**src/rtl/pipelined_alu.sv**
```systemverilog
// Pipelined integer ALU: evaluation in stage 0, then LATENCY-1 pure delay stages,
// with valid/ready handshakes on both sides and a tag that travels with each operation.
module pipelined_alu #(
   parameter int WIDTH   = 32,
   parameter int LATENCY = 2,
   parameter int TAG_W   = 8
) (
   input  logic             clk,
   input  logic             reset,
   input  logic             in_valid,
   output logic             in_ready,
   input  logic [WIDTH-1:0] op_a,
   input  logic [WIDTH-1:0] op_b,
   input  logic [3:0]       opcode,
   input  logic [TAG_W-1:0] in_tag,
   output logic             out_valid,
   input  logic             out_ready,
   output logic [WIDTH-1:0] result,
   output logic [TAG_W-1:0] out_tag,
   output logic             flag_z,
   output logic             flag_c,
   output logic             flag_v,
   output logic             err,
   output logic             busy
);

   localparam int SHW = $clog2(WIDTH);
   localparam int DW  = WIDTH + TAG_W + 4;

   typedef enum logic [3:0] {
      OP_ADD  = 4'd0,
      OP_SUB  = 4'd1,
      OP_AND  = 4'd2,
      OP_OR   = 4'd3,
      OP_XOR  = 4'd4,
      OP_SHL  = 4'd5,
      OP_SHR  = 4'd6,
      OP_SRA  = 4'd7,
      OP_SLT  = 4'd8,
      OP_SLTU = 4'd9,
      OP_MUL  = 4'd10
   } op_t;

   logic [LATENCY-1:0] valid_q;
   logic [DW-1:0]      data_q [LATENCY];
   logic [LATENCY-1:0] free;

   logic [WIDTH-1:0] alu_res;
   logic             alu_c;
   logic             alu_v;
   logic             alu_err;
   logic [SHW-1:0]   shamt;
   logic [WIDTH:0]   sum_ext;
   logic [WIDTH:0]   diff_ext;

   assign shamt    = op_b[SHW-1:0];
   assign sum_ext  = {1'b0, op_a} + {1'b0, op_b};
   assign diff_ext = {1'b0, op_a} - {1'b0, op_b};

   // The extra top bit of diff_ext is the unsigned borrow (A < B).
   always_comb begin
      alu_res = '0;
      alu_c   = 1'b0;
      alu_v   = 1'b0;
      alu_err = 1'b0;
      case (opcode)
         OP_ADD: begin
            alu_res = sum_ext[WIDTH-1:0];
            alu_c   = sum_ext[WIDTH];
            alu_v   = (op_a[WIDTH-1] == op_b[WIDTH-1]) && (sum_ext[WIDTH-1] != op_a[WIDTH-1]);
         end
         OP_SUB: begin
            alu_res = diff_ext[WIDTH-1:0];
            alu_c   = diff_ext[WIDTH];
            alu_v   = (op_a[WIDTH-1] != op_b[WIDTH-1]) && (diff_ext[WIDTH-1] != op_a[WIDTH-1]);
         end
         OP_AND:  alu_res = op_a & op_b;
         OP_OR:   alu_res = op_a | op_b;
         OP_XOR:  alu_res = op_a ^ op_b;
         OP_SHL:  alu_res = op_a << shamt;
         OP_SHR:  alu_res = op_a >> shamt;
         OP_SRA:  alu_res = $signed(op_a) >>> shamt;
         OP_SLT:  alu_res = {{(WIDTH-1){1'b0}}, ($signed(op_a) < $signed(op_b))};
         OP_SLTU: alu_res = {{(WIDTH-1){1'b0}}, (op_a < op_b)};
         OP_MUL:  alu_res = op_a * op_b;
         default: alu_err = 1'b1;
      endcase
   end

   // A stage can take new content unless it and every stage after it are full and
   // the consumer is stalling; this collapses internal bubbles.
   always_comb begin
      logic full_chain;
      full_chain = !out_ready;
      free       = '0;
      for (int k = LATENCY - 1; k >= 0; k--) begin
         full_chain = full_chain & valid_q[k];
         free[k]    = !full_chain;
      end
   end

   always_ff @(posedge clk) begin
      if (!reset) begin
         valid_q <= '0;
         for (int k = 0; k < LATENCY; k++) begin
            data_q[k] <= '0;
         end
      end else begin
         if (free[0]) begin
            valid_q[0] <= in_valid;
            if (in_valid) begin
               data_q[0] <= {alu_res, in_tag, (alu_res == '0), alu_c, alu_v, alu_err};
            end
         end
         for (int k = 1; k < LATENCY; k++) begin
            if (free[k]) begin
               valid_q[k] <= valid_q[k-1];
               if (valid_q[k-1]) begin
                  data_q[k] <= data_q[k-1];
               end
            end
         end
      end
   end

   assign in_ready  = free[0];
   assign out_valid = valid_q[LATENCY-1];
   assign busy      = |valid_q;
   assign {result, out_tag, flag_z, flag_c, flag_v, err} = data_q[LATENCY-1];

endmodule

```
**config.mk**
```make
export PLATFORM = asap7
export DESIGN_NAME = pipelined_alu
export DESIGN_NICKNAME = d
export VERILOG_FILES = /design/src/rtl/pipelined_alu.sv
export SDC_FILE = /design/constraint.sdc
export NUM_CORES = 2
export LEC_CHECK = 0
export ABC_AREA = 1
export BUFFER_PORTS_ARGS = -buffer_cell BUFx2_ASAP7_75t_R
export CORE_ASPECT_RATIO = 2
export CORE_MARGIN = 0.75
export CORE_UTILIZATION = 55
export CORNER = BC
export DETAILED_ROUTE_END_ITERATION = 8
export HOLD_SLACK_MARGIN = 12.0
export PLACE_DENSITY_LB_ADDON = 0.25
export SKIP_CTS_REPAIR_TIMING = 1
export SYNTH_ARGS = -nofsm -noshare
export SYNTH_HDL_FRONTEND = slang
export SYNTH_SLANG_ARGS = --single-unit
```
**constraint.sdc**
```tcl
# times in ps, capacitances in fF
create_clock -name clk -period 1090 [get_ports clk]
set_input_delay 54.5 -clock clk [delete_from_list [all_inputs] [get_ports clk]]
set_output_delay 54.5 -clock clk [all_outputs]
set_load 5 [all_outputs]
```
==> results.yml <==
clock_tree:
  numCtsBuffers: 9
  clk_path_buf_depth: 2
  clk_pin_slew_ps: 10
  cts_max_level: 3
  clk_latency_ps: 48
  cts.sinks: 90
  clockRootBuffer: "BUFx8"
  cts_tree: "done"
yosys:
  ys_async_sr_fraction_pct: 0
  synth_ff_type: "DFFHQNx1"
  syn_inst: 4057
  synth_fp_nets: 4532
  netlist_area_um2: 423
  synth_seq_cells: 90
  synth_cell_type_count: 46
  syn_area_per_cell_um2: 0.104
  yosysSeqAreaShare_pct: 6.21
  yosysWarningCount: 1
die:
  start_util_pct: 55.6
  die_height_um: 40.7
  ios: 127
  die_w_um: 21.1
  dieArea_um2: 859
  num_rows: 144
  coreArea_um2: 760
global_routing:
  grt_pass1_vias: 31100
  grt_overflow_total: 0
  grt_pass1_wl_um: 18000
  grt_max_degree: 70
  grt_usage_pct: 17.3
routing:
  m4RoutedLength_um: 1170
  final_antenna_net_count: 0
  via_per_inst: 7.64
  vias: 32300
  m2Wirelength_um: 2960
  drtIter0Drc: 777
  wire_per_inst_um: 2.92
  drc: 0
  dr_wl_m3_um: 7090
  dr.pass1.iters: 4
  wl_um: 12400
critical_path:
  path_max_fanout: 31
  required_ps: 1131
  endpoint_kind: "flop"
  arrival_ps: 841
  critical_path.startpoint_type: "input pin"
  path_class: "input pin to flop"
timing:
  slew_headroom_pct: 26.5
  holdWs_ps: 20.9
  hold_violations: 0
  finalCritPeriodShare_pct: 73.3
  maxSlewViolCount: 0
  rsz0062_at_grt: "no"
  setup_tns_ps: 0
  max_clock_freq_mhz: 1250
  period_needed_ps: 799
  setup_viol: 0
  worst_pin_slew_ps: 235
  finClkSkew_ps: 4.74
finish:
  num_antenna_cells: 0
  layout.cells.most_common: "INVx1"
  drive_above_1_share_pct: 28.3
  fin_area_um2: 426
  area_growth_syn_to_layout_pct: 0.710
  nNetsFinal: 4418
  layout_common_cells: "INVx1 (885), AND2x2 (564), FAx1 (395), NAND2x1 (317), NOR2x1 (268)"
status:
  outcome: "finished, final reports clean"
placement:
  numPortBuffers: 126
  gp_congestion: 0.775
  hpwlAfterDp_um: 10300
  dpl_cell_area_um2: 422
job:
  cap_violations: 0
hold_path:
  hold_class: "input pin to flop"
[cells in the mapped netlist (all sizes together), types with 46 or more instances]
| cell type | n | share of area [%] |
|---|---|---|
| AND2 | 564 | 12 |
| XNOR2 | 46 | 1.8 |
| INV | 891 | 9.2 |
| AO22 | 68 | 2.1 |
| AO21 | 199 | 4.1 |
| FA | 395 | 19 |
| OA21 | 79 | 1.9 |
| AND3 | 67 | 1.4 |
| NOR2 | 268 | 5.5 |
| BUF | 270 | 4.8 |
| NAND2 | 320 | 6.7 |
| AOI21 | 208 | 5.7 |
| OAI21 | 158 | 4.4 |
| DFFHQN | 90 | 6.2 |
| XOR2 | 224 | 8.5 |
[state kept, by name, indices dropped and copies added (netlist names)]
register	flops
data_q	88
valid_q	2
[layer usage]
layer  GRT usage, %  up-vias  share of wire, %
M1                -    11200                 -
M2             28.1    18300                24
M3             42.3     2269                57
M4             2.83      466               9.5
M5             9.59       14               9.0
M6           0.0218        4             0.049
M7            0.277        -              0.19
[layout make-up]
| cell class | instances | area [um^2] |
|---|---|---|
| well taps | 288 | 8.40 |
| fillers | 4504 | 334 |
| flip-flops and latches | 90 | 26.2 |
| clock inverters | 2 | 0.175 |
| multi-input cells | 2806 | 337 |
| inverters | 891 | 39.1 |
| clock buffers | 14 | 3.60 |
| repair buffers | 145 | 10.9 |
[worst max-delay path, stage by stage]
cell     delay [ps]
BUFx2            38
NAND2x1          41
INVx2            17
FAx1             19
INVx1            12
FAx1             47
FAx1            110
INVx1            52
AOI21x1          26
FAx1             51
XNOR2x2          34
FAx1             58
INVx1            28
NAND2x1          15
AND2x2           21
AOI21x1          14
AOI21x1          14
OAI21x1          18
NAND2x1          14
NAND2x1          11
XOR2x2           25
AOI21x1          11
NAND3x1          22
NOR2x1           16
NAND3x1          13
NOR3x1           18
NAND3x1          15
OAI21x1           9
[cell families after synthesis]
group,synth area share [%]
buffers and inverters,14.0
AO/OA/AOI/OAI,21.9
adder cells (fa/ha/maj),19.3
AND/OR/NAND/NOR,28.3
XOR/XNOR,10.3
flip-flops,6.21
[final timing paths]
| kind | startpoint | to | slack (ps) | depth (start not counted) |
|---|---|---|---|---|
| worst min-delay path | in_tag[2] | data_q[0][6] | 21 | 2 |
| worst max register to register | valid_q[1] | data_q[0][3] | 589 | 20 |
| worst min register to register | data_q[0][22] | data_q[0][22] | 36 | 1 |
| worst max-delay path | op_b[3] | data_q[0][3] | 291 | 28 |
[metrics by stage]
stage / cells / util, % / setup WS (ps)
floorplan: 4057 / - / 243
global placement: 4220 / 55.5 / 245
detailed placement: 4220 / 55.5 / 239
CTS: 4236 / 56.0 / 293
global route: 4236 / 56.0 / 258
finish: 4236 / 56.0 / 291
Power is not shown: default switching activity piles up to over one toggle a cycle in this logic, so the estimate is an artifact.
